==> src/rtl/wb_pkg.sv <==
// Shared widths and the write-back entry type for the write-back stage.
package wb_pkg;
    localparam int XLEN       = 32;
    localparam int REG_ADDR_W = 5;

    typedef struct packed {
        logic [REG_ADDR_W-1:0] rd;
        logic [XLEN-1:0]       data;
    } wb_entry_t;
endpackage

==> src/rtl/wb_fifo.sv <==
// Show-ahead FIFO: the head entry is readable combinationally while non-empty.
module wb_fifo #(
    parameter int WIDTH = 8,
    parameter int DEPTH = 4
) (
    input  logic                   clk,
    input  logic                   rst_n,
    input  logic                   push,
    input  logic                   pop,
    input  logic [WIDTH-1:0]       din,
    output logic [WIDTH-1:0]       dout,
    output logic                   full,
    output logic                   empty,
    output logic [$clog2(DEPTH):0] count
);
    localparam int AW = $clog2(DEPTH);
    localparam logic [AW:0] FULL_CNT = (AW+1)'(DEPTH);

    logic [WIDTH-1:0] mem_q [DEPTH];
    logic [AW-1:0]    wr_ptr_q, wr_ptr_d;
    logic [AW-1:0]    rd_ptr_q, rd_ptr_d;
    logic [AW:0]      count_q, count_d;
    logic             push_ok, pop_ok;

    assign full  = (count_q == FULL_CNT);
    assign empty = (count_q == '0);
    assign count = count_q;
    assign dout  = mem_q[rd_ptr_q];

    always_comb begin
        push_ok  = push && !full;
        pop_ok   = pop && !empty;
        wr_ptr_d = wr_ptr_q;
        rd_ptr_d = rd_ptr_q;
        count_d  = count_q;
        if (push_ok) begin
            wr_ptr_d = wr_ptr_q + 1'b1;
        end
        if (pop_ok) begin
            rd_ptr_d = rd_ptr_q + 1'b1;
        end
        // Simultaneous push and pop leaves the occupancy unchanged.
        case ({push_ok, pop_ok})
            2'b10:   count_d = count_q + 1'b1;
            2'b01:   count_d = count_q - 1'b1;
            default: count_d = count_q;
        endcase
    end

    always_ff @(posedge clk or negedge rst_n) begin
        if (!rst_n) begin
            wr_ptr_q <= '0;
            rd_ptr_q <= '0;
            count_q  <= '0;
        end else begin
            wr_ptr_q <= wr_ptr_d;
            rd_ptr_q <= rd_ptr_d;
            count_q  <= count_d;
        end
    end

    always_ff @(posedge clk) begin
        if (push_ok) begin
            mem_q[wr_ptr_q] <= din;
        end
    end
endmodule

==> src/rtl/writeback_unit.sv <==
// Write-back stage: arbitrates ALU results against buffered load responses
// for the single register file write port and tracks pending load targets.
module writeback_unit #(
    parameter int XLEN      = wb_pkg::XLEN,
    parameter int MAX_LOADS = 4,
    parameter int RES_DEPTH = 2
) (
    input  logic            clk,
    input  logic            rst_n,
    input  logic            alu_valid,
    input  logic [4:0]      alu_rd,
    input  logic [XLEN-1:0] alu_data,
    input  logic            ld_issue_valid,
    input  logic [4:0]      ld_issue_rd,
    input  logic            ld_resp_valid,
    output logic            ld_resp_ready,
    input  logic [XLEN-1:0] ld_resp_data,
    input  logic [4:0]      chk_rs1,
    input  logic [4:0]      chk_rs2,
    input  logic [4:0]      chk_rd,
    output logic            hazard,
    output logic            issue_full,
    output logic            wb_stall,
    output logic            wb_en,
    output logic [4:0]      wb_rd,
    output logic [XLEN-1:0] wb_data,
    output logic            proto_err
);
    import wb_pkg::*;

    localparam int ENT_W = REG_ADDR_W + XLEN;

    logic                          tag_push, tag_pop, tag_full, tag_empty;
    logic [REG_ADDR_W-1:0]         tag_head;
    logic [$clog2(MAX_LOADS):0]    tag_count;
    logic                          res_push, res_pop, res_full, res_empty;
    logic [ENT_W-1:0]              res_din, res_dout;
    logic [$clog2(RES_DEPTH):0]    res_count;
    logic                          resp_acc;
    logic [REG_ADDR_W-1:0]         head_rd;
    logic [XLEN-1:0]               head_data;

    logic                          wb_en_q, wb_en_d;
    logic [REG_ADDR_W-1:0]         wb_rd_q, wb_rd_d;
    logic [XLEN-1:0]               wb_data_q, wb_data_d;
    logic                          proto_err_q, proto_err_d;
    logic [31:1]                   busy_q, busy_d;
    logic [31:0]                   busy_vec;
    logic                          unused_counts;

    assign issue_full    = tag_full;
    assign wb_stall      = res_full;
    assign ld_resp_ready = !res_full;
    assign unused_counts = ^{tag_count, res_count};

    assign tag_push  = ld_issue_valid && !tag_full;
    assign resp_acc  = ld_resp_valid && !res_full;
    assign tag_pop   = resp_acc && !tag_empty;
    assign res_push  = tag_pop;
    assign res_din   = {tag_head, ld_resp_data};
    assign res_pop   = !alu_valid && !res_empty;
    assign head_rd   = res_dout[ENT_W-1 -: REG_ADDR_W];
    assign head_data = res_dout[XLEN-1:0];

    wb_fifo #(.WIDTH(REG_ADDR_W), .DEPTH(MAX_LOADS)) u_tag_q (
        .clk   (clk),
        .rst_n (rst_n),
        .push  (tag_push),
        .pop   (tag_pop),
        .din   (ld_issue_rd),
        .dout  (tag_head),
        .full  (tag_full),
        .empty (tag_empty),
        .count (tag_count)
    );

    wb_fifo #(.WIDTH(ENT_W), .DEPTH(RES_DEPTH)) u_res_q (
        .clk   (clk),
        .rst_n (rst_n),
        .push  (res_push),
        .pop   (res_pop),
        .din   (res_din),
        .dout  (res_dout),
        .full  (res_full),
        .empty (res_empty),
        .count (res_count)
    );

    always_comb begin
        wb_en_d     = 1'b0;
        wb_rd_d     = wb_rd_q;
        wb_data_d   = wb_data_q;
        proto_err_d = proto_err_q | (resp_acc && tag_empty);
        if (alu_valid) begin
            wb_en_d   = 1'b1;
            wb_rd_d   = alu_rd;
            wb_data_d = alu_data;
        end else if (res_pop) begin
            wb_en_d   = 1'b1;
            wb_rd_d   = head_rd;
            wb_data_d = head_data;
        end
    end

    // A new issue to a register outranks the retirement of an older load to it.
    for (genvar gi = 1; gi < 32; gi++) begin : g_busy
        assign busy_d[gi] = (tag_push && (ld_issue_rd == 5'(gi))) |
                            (busy_q[gi] & ~(res_pop && (head_rd == 5'(gi))));
    end

    assign busy_vec = {busy_q, 1'b0};
    assign hazard   = busy_vec[chk_rs1] | busy_vec[chk_rs2] | busy_vec[chk_rd];

    always_ff @(posedge clk or negedge rst_n) begin
        if (!rst_n) begin
            wb_en_q     <= 1'b0;
            wb_rd_q     <= '0;
            wb_data_q   <= '0;
            proto_err_q <= 1'b0;
            busy_q      <= '0;
        end else begin
            wb_en_q     <= wb_en_d;
            wb_rd_q     <= wb_rd_d;
            wb_data_q   <= wb_data_d;
            proto_err_q <= proto_err_d;
            busy_q      <= busy_d;
        end
    end

    assign wb_en     = wb_en_q;
    assign wb_rd     = wb_rd_q;
    assign wb_data   = wb_data_q;
    assign proto_err = proto_err_q;
endmodule

==> config.mk <==
export PLATFORM = ihp-sg13g2
export DESIGN_NAME = writeback_unit
export DESIGN_NICKNAME = d
export VERILOG_FILES = /design/src/rtl/wb_pkg.sv /design/src/rtl/wb_fifo.sv /design/src/rtl/writeback_unit.sv
export SDC_FILE = /design/constraint.sdc
export NUM_CORES = 1
export LEC_CHECK = 0
export BUFFER_PORTS_ARGS = -buffer_cell sg13g2_buf_2
export CAP_MARGIN = 20
export CORE_MARGIN = 24
export CORE_UTILIZATION = 61
export CTS_BUF_LIST = sg13g2_buf_4
export CTS_CLUSTER_SIZE = 6
export DETAILED_ROUTE_END_ITERATION = 8
export HOLD_SLACK_MARGIN = 0.12
export PLACE_DENSITY = 0.95
export REMOVE_ABC_BUFFERS = 1
export SYNTH_ARGS = -nofsm -noshare
export SYNTH_HDL_FRONTEND = slang
export SYNTH_SLANG_ARGS = --single-unit
export TNS_END_PERCENT = 100
==> constraint.sdc <==
create_clock -name clk -period 3.8 [get_ports clk]
set_input_delay 0.76 -clock clk [delete_from_list [all_inputs] [get_ports clk]]
set_output_delay 0.76 -clock clk [all_outputs]
set_load 0.01 [all_outputs]
# Word level (Yosys, flattened, before mapping)
# Memories as Yosys holds them, arrays and structs flattened.
# Cells that the tools add are included.
[totals]
out_inout_bits = 43
n_memories = 2
ram_bits = 94
regBits = 81
inputBits = 94
[classes]
reduce_logical = 81
addsub = 8
eq_ne = 68
magnitude_cmp = 3
bitwise_logic = 96
mux = 18
[memory_table]
columns = ["name", "depth", "word_bits", "read_ports", "rd_ports_with_merged_regs", "write_ports", "line_no", "rtl"]
rows = [
  ["u_res_q.mem_q", 2, 37, 1, 0, 1, "wb_fifo.sv:19", "logic [WIDTH-1:0] mem_q [DEPTH];"],
  ["u_tag_q.mem_q", 4, 5, 1, 0, 1, "wb_fifo.sv:19", ""],
]
[op_table]
columns = ["operator", "count"]
rows = [
  ["== test 5 bit, second input constant", 32],
  ["== test 5 x 4 -> 1 bit, second input constant", 16],
  ["logical AND 1 bit", 71],
  ["two-way mux 32 bit", 2],
  ["== test 5 x 3 -> 1 bit, second input constant", 8],
  ["OR 1 bit", 34],
  ["AND 1 bit", 31],
  ["NOT 1 bit", 31],
  ["== test 5 x 2 -> 1 bit, second input constant", 4],
  ["< comparator 5 x 6 -> 1 bit, second input constant", 3],
  ["binary-select mux 1 bit (select 5 bit)", 3],
  ["== test 5 x 1 -> 1 bit, second input constant", 2],
  ["two-way mux 5 bit", 2],
  ["two-way mux 1 bit", 9],
  ["adder 2 x 1 -> 2 bit, second input constant", 3],
  ["== test 2 bit, second input constant", 3],
  ["case mux 3 bit (2 select lines)", 1],
  ["nonzero test 2 bit", 3],
  ["zero test 1 bit", 5],
  ["== test 2 x 1 -> 1 bit, second input constant", 2],
  ["case mux 2 bit (2 select lines)", 1],
  ["adder 3 x 1 -> 3 bit, second input constant", 1],
  ["== test 3 bit, second input constant", 1],
  ["zero test 3 bit", 1],
  ["4 further kinds", 5],
]

# Longest topological paths before layout
# Gate-level depths: netlist (run 1).
[logic_depth]
depth_word = 7
depth_mapped = 9

# Hierarchy
# A second synthesis (run 1) with hierarchy kept.
[unflattened]
cells_unflattened = 756
area_unflattened_um2 = 16139.1
[by_module_without_submodules]
columns = ["mod", "cells_each", "n_inst", "area_each_um2"]
rows = [
  ["writeback_unit", 436, 1, 7524.3],
  ["wb_fifo at u_res_q", 222, 1, 6250.6],
  ["wb_fifo at u_tag_q", 98, 1, 2364.2],
]

# Least setup slack after synthesis (run 1)
# No wires, ideal clock.
[synth_timing]
kind = "input to output"
start = "input port chk_rd[1]"
end = "output port hazard"
path_slack_ns = 1.451
arrival_time_ns = 1.589
required_ns = 3.040
stages = 6
path_buffers = 1
cell_sequence = "buf_4 -> mux4_1 -> mux2_1 -> and3_1 -> nor4_1 -> nand4_1"
[synth_via]
elab_chain_len = 3
[synth_rtl]
columns = ["item", "line_no", "rtl"]
rows = [
  ["start, declared", "writeback_unit.sv:20", "input logic [4:0] chk_rd,"],
  ["binary-select mux 1 bit (select 5 bit)", "writeback_unit.sv:112", "assign hazard = busy_vec[chk_rs1] | busy_vec[chk_rs2] | busy_vec[chk_rd];"],
  ["two-way mux 1 bit (implied by the code)", "writeback_unit.sv:112", ""],
  ["OR 1 bit", "writeback_unit.sv:112", ""],
  ["end, declared", "writeback_unit.sv:21", "output logic hazard,"],
]
# Every way passes these cells. The select of a mux whose other input is x is not followed.

# Worst setup path in the final report (run 1)
[layout_timing]
start = "input port chk_rs1[0]"
end = "output port hazard"
[layout_via]
elab_chain_len = 4
[layout_rtl]
columns = ["item", "line_no", "rtl"]
rows = [
  ["start, declared", "writeback_unit.sv:18", "input logic [4:0] chk_rs1,"],
  ["binary-select mux 1 bit (select 5 bit)", "writeback_unit.sv:112", ""],
  ["two-way mux 1 bit (implied by the code)", "writeback_unit.sv:112", ""],
  ["OR 1 bit (2 in series)", "writeback_unit.sv:112", ""],
]
# Every way passes these cells. The select of a mux whose other input is x is not followed.

==> results of run 1 <==
## layout make-up
cell class                      instances  area, um^2
Clock buffer                           49         711
Clock inverter                         15        81.6
Fill cell                            1101        7250
Inverter                                7        39.9
Multi-Input combinational cell        548        6620
Sequential cell                       175        8570
Tie cell                               94         682
Timing Repair Buffer                  202        1710
## flip-flops by register name, summed over array words and instances (netlist names), 2 cells and up
register	count
u_res_q.mem_q	74
wb_data	32
busy_q	31
u_tag_q.mem_q	20
wb_rd	5
u_tag_q.count	3
u_res_q.count	2
u_tag_q.rd_ptr_q	2
u_tag_q.wr_ptr_q	2
## per-stage QoR
stage | util, % | instance area [um^2] | cells | worst slack, ns | power, mW
6_report | 71.8 | 18400 | 1090 | 1.07 | 7.13
5_1_grt | 71.8 | 18400 | 1090 | 1.01 | 7.49
4_1_cts | 71.8 | 18400 | 1090 | 1.09 | 7.14
3_5_place_dp | 68.7 | 17600 | 1026 | 1.10 | 6.21
3_3_place_gp | 68.7 | 17600 | 1026 | 1.15 | 6.09
2_1_floorplan | - | 15900 | 824 | 1.57 | 5.48
## cell families (layout without fill, tap and decap cells)
group / count (synthesis) / in the layout / synth area share [%]
compound gates: 186 / 186 / 10.7
xor+xnor: 11 / 11 / 0.995
buf+inv: 77 / 273 / 5.28
flops: 175 / 175 / 53.4
mux: 134 / 134 / 17.6
other cells: 1 / 94 / 0.0452
simple gates: 217 / 217 / 11.9
## worst max-delay path by stage
stage | slack, ns | endpoint | cells after the start
2_1_floorplan | 1.57 | hazard | 5
3_3_place_gp | 1.15 | hazard | 8
3_5_place_dp | 1.10 | hazard | 8
4_1_cts | 1.09 | hazard | 8
5_1_grt | 1.01 | hazard | 8
6_report | 1.07 | hazard | 8
## layer usage
| metal | GRT usage [%] | up-vias | routed length, um |
|---|---|---|---|
| Metal3 | 13.6 | 268 | 12800 |
| Metal5 | 0 | - | 18 |
| Metal1 | - | 3437 | - |
| Metal4 | 0.305 | 8 | 1630 |
| Metal2 | 25.0 | 3075 | 17200 |
## Yosys cell counts
library cell | instances | area share (%)
sg13g2_nor4_1 | 8 | 0.54
sg13g2_xor2_1 | 4 | 0.36
sg13g2_nand2_1 | 87 | 3.9
sg13g2_buf_2 | 19 | 1.1
sg13g2_buf_16 | 3 | 0.85
sg13g2_tiehi | 1 | 0.045
sg13g2_and3_1 | 2 | 0.16
sg13g2_nand3b_1 | 6 | 0.47
sg13g2_nor2_2 | 1 | 0.068
sg13g2_nand3_1 | 10 | 0.57
sg13g2_nor2b_2 | 1 | 0.079
sg13g2_a221oi_1 | 4 | 0.36
sg13g2_nor3_2 | 4 | 0.41
sg13g2_mux4_1 | 20 | 4.7
sg13g2_nand2b_2 | 5 | 0.45
sg13g2_mux2_1 | 114 | 13
sg13g2_nor2_1 | 13 | 0.59
sg13g2_buf_8 | 7 | 1.0
sg13g2_buf_4 | 5 | 0.45
sg13g2_inv_1 | 6 | 0.20
sg13g2_nand4_1 | 3 | 0.20
sg13g2_xnor2_1 | 7 | 0.63
sg13g2_a21oi_2 | 1 | 0.090
sg13g2_or2_1 | 4 | 0.23
sg13g2_dfrbpq_1 | 175 | 53
sg13g2_a21oi_1 | 66 | 3.7
sg13g2_nor2b_1 | 11 | 0.62
sg13g2_a21o_1 | 3 | 0.24
sg13g2_and2_1 | 2 | 0.11
sg13g2_inv_2 | 1 | 0.045
sg13g2_nand2b_1 | 52 | 2.9
sg13g2_buf_1 | 36 | 1.6
sg13g2_and4_1 | 1 | 0.090
sg13g2_o21ai_1 | 112 | 6.3
sg13g2_nand2_2 | 3 | 0.20
sg13g2_nor3_1 | 4 | 0.23
## power by group
group / internal [mW] / switching [mW]
sequential: 3.69 / 0.450
clock: 0.483 / 0.451
combinational: 1.09 / 0.965
==> implementation parameters, run 1 <==
Parameter                              Value

Outcome
  Status ... finished with violations
  Violated checks ... fanout limit

Logic synthesis
  Number of warnings issued by yosys ... 1
  Number of synthesized register bits ... 175
  Number of instances in the synthesized netlist ... 801
  Average instance area after synthesis ... 20.0 um^2
  Netlist cell types ... 36
  Sequential fraction of the synthesis area ... 53.4%
  Synthesized area ... 16100 um^2

Layout
  Number of diodes ... 0
  Total Nets Final ... 1171
  Leading cell types in the layout, fill and taps excluded ... 175 x sg13g2_dfrbpq_1, 137 x sg13g2_buf_2, 114 x sg13g2_mux2_1
  Share of post-route cells with drive strength above 1 ... 18.5%
  Area growth syn-to-layout ... 14.8%
  Most common library cell in the layout ignoring fill and taps ... sg13g2_dfrbpq_1

STA
  Post-route fraction of the period consumed by the critical path ... 71.8%
  Worst Clk Skew ... 0.0158 ns
  Unrepaired setup endpoints after global routing ... no
  Number of setup violations in the final report ... 0
  Post-layout minimum cycle time ... 2.73 ns
  Slew at the pin closest to its max-slew limit ... 0.418 ns
  Fin. max-slew vios ... 0
  Worst slew margin relative to its limit ... 83.3%
  Setup_tns ... 0 ns
  Maximum achievable frequency ... 367 MHz
  Final Hold Fails ... 0
  Max-fanout violation count ... 1
  Worst hold-check slack ... 0.295 ns

Worst setup path
  Nature of the critical path startpoint ... input pin
  Depth of the most critical reg-to-reg path ... 8
  R2r endpoint ... u_res_q.mem_q[1][4]
  Element type at the critical path end ... output port
  Crit path DAT ... 1.97 ns
  Start-to-end type of the worst setup path ... input pin to output port
  Data required time at the worst endpoint ... 3.04 ns
  Slowest CP cell ... sg13g2_mux4_1
  Highest cell delay on the worst timing path ... 0.29 ns
  CP Cell Sequence ... buf_2 > buf_1 > mux4_1 > nor2_1 > nor4_1 > nor4_1 > nand4_1 > buf_2
  Worst path buffer plus inverter count ... 3
  Startpoint of the most critical setup path ... chk_rs1[0]
  Setup slack of the most critical reg-to-reg path ... 1.96 ns
  Largest driver fanout on the critical path ... 7
  Category of cells accounting for the largest share of critical-path delay ... simple AND/OR/NAND/NOR gates
  Worst R2R Start ... u_res_q.count[0]

Clocking
  Clock tree root driver cell ... sg13g2_buf_4
  Post-CTS Hold Fix Bufs ... 0
  Clock latency of the later-clocked register in the worst-skew pair ... 0.40 ns
  Clock-pin slew on the worst setup and hold paths ... 0.04 ns
  Number of clock sinks ... 175
  H-tree level count ... 5
  Post-cts resize count ... 0
  # Post-CTS Setup Buffers ... 0
  Clock Path Buffers ... 3
  Cts bufs inserted ... 49
  TritonCTS clock tree ... built

Routing
  Via/cell ratio ... 6.23
  Wire length reported by the detailed router ... 31.6 mm
  Remaining antenna violation count ... 0
  Count of vias placed by the detailed router ... 6788
  Initial detailed-routing violation count ... 393
  Post-DR wirelength/cell ... 29.0 um
  Number of DRC violations after detailed routing ... 0
  DRT Pass-1 Iters ... 5

Hold path
  Startpoint of the lowest-slack hold path ... proto_err
  Min-delay worst type ... flip-flop to flip-flop
  Worst Hold Depth ... 1
  End point of the worst hold path ... proto_err

Floorplan
  Height of the die ... 210 um
  I/O pin cnt ... 137
  Number of well taps ... 0
  Effective utilization at floorplan ... 62.5%
  X dimension of the die ... 210 um
  Core Box Area ... 25700 um^2
  Area of the die ... 44200 um^2
  Number of rows created at floorplan ... 42

GRT
  Number of global-route vias before repair ... 6925
  Number of antenna violations at the first check in global routing ... 0
  Maximum number of pins on one net before global-route repair ... 17
  GRT Resource Usage Total ... 9.42%
  Remaining global-route overflow ... 0
  Global-route wire length before repair ... 48.6 mm

Placed design
  RePlAce Congestion ... 0.557
  Half-perimeter wire length of the detailed placement result ... 24.8 mm
  Number of I/O port buffers ... 136

Pwr
  Static leakage ... 575 nW
  Power per cell area ... 387 nW/um^2
  Maximum resistive drop on vdd ... 3.10 mV

Run
  Max-cap violations ... 0
No activity file was read; power rests on OpenSTA's default activity.
==> run 2: changes to the inputs <==
--- a/config.mk
+++ b/config.mk
@@ -8,12 +8,12 @@
 export BUFFER_PORTS_ARGS = -buffer_cell sg13g2_buf_2
 export CAP_MARGIN = 20
 export CORE_MARGIN = 24
-export CORE_UTILIZATION = 61
+export CORE_UTILIZATION = 53
 export CTS_BUF_LIST = sg13g2_buf_4
 export CTS_CLUSTER_SIZE = 6
 export DETAILED_ROUTE_END_ITERATION = 8
 export HOLD_SLACK_MARGIN = 0.12
-export PLACE_DENSITY = 0.95
+export PLACE_DENSITY = 0.9
 export REMOVE_ABC_BUFFERS = 1
 export SYNTH_ARGS = -nofsm -noshare
 export SYNTH_HDL_FRONTEND = slang
==> constraint.sdc (replaced) <==
create_clock -name clk -period 2.3 [get_ports clk]
set_input_delay 0.46 -clock clk [delete_from_list [all_inputs] [get_ports clk]]
set_output_delay 0.46 -clock clk [all_outputs]
set_load 0.01 [all_outputs]
==> run 2 against run 1 <==
Compared with the run above:
- the run still ends with fanout limit unresolved
- design area is 0.20% higher
- sequential share of layout area is 0.091 points lower
- die area is 12% higher
- flip-flop and latch count stayed put
- critical path depth stayed put
- combinational power is 63% higher
- via count is 1.5% lower
- register-to-register slack worse by 1.2 ns
- final cell count is 0.46% higher
- non-clock buffer count is 5 higher
==> implementation parameters, run 2 (synthesized netlist as in run 1, its figures left out) <==
Parameter                              Value

Outcome
  Status ... finished with violations
  Violated checks ... fanout limit

Clocking
  Clock-pin slew on the worst setup and hold paths ... 0.04 ns (about the same)
  Post-CTS Hold Fix Bufs ... 0 (unchanged)
  Number of clock sinks ... 175 (unchanged)
  # Post-CTS Setup Buffers ... 0 (unchanged)
  Clock Path Buffers ... 3 (unchanged)
  Clock tree root driver cell ... sg13g2_buf_4
  Post-cts resize count ... 0 (unchanged)
  Cts bufs inserted ... 49 (unchanged)
  TritonCTS clock tree ... built
  H-tree level count ... 5 (unchanged)
  Clock latency of the later-clocked register in the worst-skew pair ... 0.41 ns (about the same)

GRT
  GRT Resource Usage Total ... 8.50% (-0.91 points)
  Remaining global-route overflow ... 0 (unchanged)
  Maximum number of pins on one net before global-route repair ... 17 (unchanged)
  Number of antenna violations at the first check in global routing ... 0 (unchanged)
  Number of global-route vias before repair ... 6754 (-2.5%)
  Global-route wire length before repair ... 47.8 mm (-1.6%)

STA
  Maximum achievable frequency ... 503 MHz
  Slew at the pin closest to its max-slew limit ... 0.434 ns (+0.0159 ns)
  Post-layout minimum cycle time ... 1.99 ns
  Setup_tns ... 0 ns (unchanged)
  Number of setup violations in the final report ... 0 (unchanged)
  Worst hold-check slack ... 0.216 ns (-0.0789 ns)
  Worst slew margin relative to its limit ... 82.7% (-0.64 points)
  Fin. max-slew vios ... 0 (unchanged)
  Worst Clk Skew ... 0.0123 ns (-0.00348 ns)
  Post-route fraction of the period consumed by the critical path ... 86.5%
  Final Hold Fails ... 0 (unchanged)
  Unrepaired setup endpoints after global routing ... no
  Max-fanout violation count ... 1 (unchanged)

Floorplan
  Core Box Area ... 29600 um^2 (+15%)
  X dimension of the die ... 222 um (+5.6%)
  I/O pin cnt ... 137 (unchanged)
  Number of rows created at floorplan ... 45 (+7.1%)
  Height of the die ... 222 um (+5.6%)
  Number of well taps ... 0 (unchanged)
  Area of the die ... 49300 um^2 (+12%)
  Effective utilization at floorplan ... 54.3% (-8.2 points)

Worst setup path
  CP Cell Sequence ... buf_2 > buf_1 > nand2b_1 > and4_1 > nor4_1 > nor4_1 > nand4_1 > buf_2
  Category of cells accounting for the largest share of critical-path delay ... simple AND/OR/NAND/NOR gates
  Crit path DAT ... 1.53 ns (-0.44 ns)
  Setup slack of the most critical reg-to-reg path ... 0.76 ns (-1.20 ns)
  Start-to-end type of the worst setup path ... input pin to output port
  Worst R2R Start ... u_res_q.count[0]
  Slowest CP cell ... sg13g2_nor4_1
  Nature of the critical path startpoint ... input pin
  Element type at the critical path end ... output port
  Highest cell delay on the worst timing path ... 0.20 ns (-0.09 ns)
  Data required time at the worst endpoint ... 1.84 ns (-1.20 ns)
  Depth of the most critical reg-to-reg path ... 7 (-1)
  Largest driver fanout on the critical path ... 6 (-1)
  R2r endpoint ... u_res_q.mem_q[1][3]
  Worst path buffer plus inverter count ... 3 (unchanged)

Layout
  Biggest register ... u_res_q.mem_q
  Most common library cell in the layout ignoring fill and taps ... sg13g2_dfrbpq_1
  Area growth syn-to-layout ... 15.0%
  Number of diodes ... 0 (unchanged)
  Filler-free cell count of the finished design ... 1095 (+0.46%)
  Total Nets Final ... 1176 (+0.43%)
  Count of filler cells inserted in the layout ... 1410 (+28%)
  Leading cell types in the layout, fill and taps excluded ... 175 x sg13g2_dfrbpq_1, 137 x sg13g2_buf_2, 114 x sg13g2_mux2_1
  Flip-flop count of the largest register after layout ... 74 (unchanged)
  Footprint of the multi-input gates ... 6620 um^2 (unchanged)
  Sequential cell area ... 8570 um^2 (unchanged)
  Share of post-route cells with drive strength above 1 ... 18.4% (-0.085 points)

Placed design
  Placed Instances ... 1031 (+0.49%)
  Half-perimeter wire length of the detailed placement result ... 25.0 mm (+0.79%)
  Number of I/O port buffers ... 136 (unchanged)
  RePlAce Congestion ... 0.515 (-7.5%)

Pwr
  Maximum resistive drop on vdd ... 12.0 mV (+290%)
  Static leakage ... 816 nW (+42%)
  Power per cell area ... 637 nW/um^2 (+65%)

Routing
  Post-DR wirelength/cell ... 28.9 um (-0.49%)
  Wire length reported by the detailed router ... 31.6 mm (about the same)
  Number of DRC violations after detailed routing ... 0 (unchanged)
  Via/cell ratio ... 6.11 (-2.0%)
  Remaining antenna violation count ... 0 (unchanged)
  DRT Pass-1 Iters ... 5 (unchanged)
  Initial detailed-routing violation count ... 317 (-19%)
  Count of vias placed by the detailed router ... 6686 (-1.5%)

Hold path
  Min-delay worst type ... input pin to flip-flop
  Worst Hold Depth ... 3 (+2)
  Startpoint of the lowest-slack hold path ... alu_data[30]
  End point of the worst hold path ... wb_data[30]

Run
  Max-cap violations ... 0 (unchanged)
run 2: worst max path at each step:
stage	startpoint	depth (start not counted)	endpoint
after floorplan	ld_resp_valid	4	u_res_q.mem_q[0][0]
after global placement	chk_rs1[0]	8	hazard
after detailed placement	chk_rs1[0]	8	hazard
after CTS	chk_rs1[0]	8	hazard
after global routing	busy_q[5]	6	hazard
final	chk_rs1[0]	8	hazard
run 2: report_power, final:
group | total [mW] | internal (mW) | switching, mW
clock network | 1.56 | 0.799 | 0.761
registers | 6.85 | 6.10 | 0.750
logic | 3.35 | 1.80 | 1.55
run 2: metrics by stage:
step | area, um^2 | util (%) | setup WS [ns] | total power [mW]
5_1_grt | 18500 | 62.5 | 0.224 | 12.4
3_5_place_dp | 17700 | 59.8 | 0.339 | 10.3
3_3_place_gp | 17700 | 59.8 | 0.354 | 10.1
6_report | 18500 | 62.5 | 0.311 | 11.8
4_1_cts | 18500 | 62.5 | 0.330 | 11.8
2_1_floorplan | 15900 | - | 0.445 | 9.06
run 2: routing by layer:
metal,share of wire [%],track usage (%),wire length [um]
Metal2,55,22.9,17500
Metal5,0,0,0
Metal4,4.2,0.207,1330
Metal3,41,12.1,12800
run 2: tightest hold or removal path: cells and delay by family:
family | cells | cell delay (ns)
buffers and inverters | 1 | 0.06
AO/OA/AOI/OAI | 1 | 0.04
AND/OR/NAND/NOR | 1 | 0.03
run 2: cell type report:
| cell class | instances | share of cell area [%] |
|---|---|---|
| Clock buffer | 49 | 3.85 |
| Inverter | 7 | 0.216 |
| Clock inverter | 15 | 0.442 |
| Multi-Input combinational cell | 548 | 35.9 |
| Timing Repair Buffer | 207 | 9.48 |
| Tie cell | 94 | 3.69 |
| Sequential cell | 175 | 46.4 |
==> run 3: changes to the inputs <==
--- a/config.mk
+++ b/config.mk
@@ -13,6 +13,7 @@
 export CTS_CLUSTER_SIZE = 6
 export DETAILED_ROUTE_END_ITERATION = 8
 export HOLD_SLACK_MARGIN = 0.12
+export MAX_ROUTING_LAYER = Metal4
 export PLACE_DENSITY = 0.9
 export REMOVE_ABC_BUFFERS = 1
 export SYNTH_ARGS = -nofsm -noshare
==> run 3 against run 2 <==
Compared with the run above:
- the run still ends with fanout limit unresolved
- worst hold slack gained 0.0025 ns
- wire length is essentially flat
- count of clock-buffer cells in the layout is the same
- first-iteration DRC count grew 5.0%
- combinational power is essentially flat
- clock skew is essentially flat
- global-route usage grew 3.3 points
- register-to-register slack is essentially flat
- utilization is the same
- sequential power is essentially flat
- final cell count is the same
- power is essentially flat
- critical endpoint unchanged
==> implementation parameters, run 3 (synthesized netlist as in run 1, its figures left out) <==
Parameter                              Value

STA
  Max-fanout violation count ... 1 (unchanged)
  Fin. max-slew vios ... 0 (unchanged)
  Unrepaired setup endpoints after global routing ... no
  Post-layout minimum cycle time ... 1.99 ns (+0.00298 ns)
  Final critical-path setup slack ... 0.308 ns (-0.00298 ns)
  Setup_tns ... 0 ns (unchanged)
  Worst Clk Skew ... 0.0119 ns (-0.000426 ns)
  Slew at the pin closest to its max-slew limit ... 0.439 ns (+0.00433 ns)
  Maximum achievable frequency ... 502 MHz (-0.15%)
  Worst slew margin relative to its limit ... 82.5% (-0.17 points)
  Number of setup violations in the final report ... 0 (unchanged)
  Post-route fraction of the period consumed by the critical path ... 86.6% (+0.13 points)
  Final Hold Fails ... 0 (unchanged)

Worst setup path
  Start-to-end type of the worst setup path ... input pin to output port
  Element type at the critical path end ... output port
  Nature of the critical path startpoint ... input pin
  Worst R2R Start ... u_res_q.count[0]
  Startpoint of the most critical setup path ... chk_rs1[0]
  Crit path DAT ... 1.53 ns (about the same)
  Depth of the most critical reg-to-reg path ... 7 (unchanged)
  Largest driver fanout on the critical path ... 6 (unchanged)
  Data required time at the worst endpoint ... 1.84 ns (about the same)

GRT
  GRT Resource Usage Total ... 11.8% (+3.3 points)
  Number of antenna violations at the first check in global routing ... 0 (unchanged)
  Global-route wire length before repair ... 47.9 mm (+0.15%)
  Remaining global-route overflow ... 0 (unchanged)
  Maximum number of pins on one net before global-route repair ... 17 (unchanged)
  Number of global-route vias before repair ... 6790 (+0.53%)

Routing
  Initial detailed-routing violation count ... 333 (+5.0%)
  Remaining antenna violation count ... 0 (unchanged)
  Number of DRC violations after detailed routing ... 0 (unchanged)
  Post-DR wirelength/cell ... 28.9 um (about the same)
  Count of vias placed by the detailed router ... 6711 (+0.37%)
  Wire length reported by the detailed router ... 31.6 mm (about the same)
  DRT Pass-1 Iters ... 5 (unchanged)
  Via/cell ratio ... 6.13 (+0.37%)

Layout
  Leading cell types in the layout, fill and taps excluded ... 175 x sg13g2_dfrbpq_1, 137 x sg13g2_buf_2, 114 x sg13g2_mux2_1
  Total Nets Final ... 1176 (unchanged)
  Flip-flop count of the largest register after layout ... 74 (unchanged)
  Number of diodes ... 0 (unchanged)
  Most common library cell in the layout ignoring fill and taps ... sg13g2_dfrbpq_1
  Filler-free cell count of the finished design ... 1095 (unchanged)
  Share of post-route cells with drive strength above 1 ... 18.4% (unchanged)
  Area growth syn-to-layout ... 15.0% (unchanged)
  Biggest register ... u_res_q.mem_q
  Count of filler cells inserted in the layout ... 1410 (unchanged)

Floorplan
  Area of the die ... 49300 um^2 (unchanged)
  Number of well taps ... 0 (unchanged)
  Number of rows created at floorplan ... 45 (unchanged)
  Effective utilization at floorplan ... 54.3% (unchanged)
  I/O pin cnt ... 137 (unchanged)
  Height of the die ... 222 um (unchanged)
  Core Box Area ... 29600 um^2 (unchanged)
  X dimension of the die ... 222 um (unchanged)

Hold path
  Min-delay worst type ... input pin to flip-flop
  Startpoint of the lowest-slack hold path ... alu_data[30]
  Worst Hold Depth ... 3 (unchanged)

Clocking
  TritonCTS clock tree ... built
  Post-CTS Hold Fix Bufs ... 0 (unchanged)
  Clock-pin slew on the worst setup and hold paths ... 0.04 ns (about the same)
  Clock Path Buffers ... 3 (unchanged)
  Number of clock sinks ... 175 (unchanged)
  H-tree level count ... 5 (unchanged)
  Cts bufs inserted ... 49 (unchanged)
  Clock latency of the later-clocked register in the worst-skew pair ... 0.40 ns (about the same)
  # Post-CTS Setup Buffers ... 0 (unchanged)
  Clock tree root driver cell ... sg13g2_buf_4
  Post-cts resize count ... 0 (unchanged)

Placed design
  Placed Instances ... 1031 (unchanged)
  Half-perimeter wire length of the detailed placement result ... 25.0 mm (unchanged)
  Place WS ... 0.339 ns (unchanged)
  RePlAce Congestion ... 0.638 (+24%)
  Number of I/O port buffers ... 136 (unchanged)

Run
  Max-cap violations ... 0 (unchanged)

Outcome
  Violated checks ... fanout limit
  Status ... finished with violations

Pwr
  Static leakage ... 816 nW (unchanged)
  Power per cell area ... 637 nW/um^2 (about the same)
  Maximum resistive drop on vdd ... 12.0 mV (about the same)
[run 3: cell counts in the layout (fill, tap and decap cells not counted)]
No cell type changed its count.
[run 3: worst paths after layout]
path / to / slack [ns]
worst max register to register: u_res_q.mem_q[1][3] / 0.75
min in group asynchronous: wb_data[21] / 0.35
worst min-delay path: wb_data[30] / 0.22
worst max-delay path: hazard / 0.31
max in group asynchronous: busy_q[2] / 1.44
worst min register to register: proto_err / 0.30
[run 3: power by group]
| group | switching [mW] | internal (mW) |
|---|---|---|
| Clock | 0.756 | 0.799 |
| Sequential | 0.752 | 6.10 |
| Combinational | 1.54 | 1.80 |
| Total | 3.05 | 8.70 |
[run 3: layout make-up]
type                       count  area, um^2  area share, %
tie                           94         682           3.69
timing repair buffer         207        1750           9.48
inverter                       7        39.9          0.216
clock buffer                  49         711           3.85
multi-input combinational    548        6620           35.9
sequential                   175        8570           46.4
clock inverter                15        81.6          0.442
[run 3: per-stage QoR]
stage               area (um^2)  power [mW]  utilization, %  hold WS, ns
finish                    18500        11.8            62.5        0.218
global route              18500        12.4            62.5        0.174
CTS                       18500        11.8            62.5        0.206
detailed placement        17700        10.3            59.8        0.277
global placement          17700        10.1            59.8        0.276
floorplan                 15900        9.06               -        0.285
[run 3: critical path, cell delays in order]
cell             delay [ns]
sg13g2_buf_2           0.13
sg13g2_buf_1           0.18
sg13g2_nand2b_1        0.10
sg13g2_and4_1          0.16
sg13g2_nor4_1          0.05
sg13g2_nor4_1          0.20
sg13g2_nand4_1         0.15
sg13g2_buf_2           0.11
[run 3: routing by layer]
layer,track usage [%],up-vias,wire length (um)
Metal5,-,-,0
Metal4,0.234,0,1420
Metal3,12.1,226,12900
Metal2,22.9,3034,17400
Metal1,-,3451,-
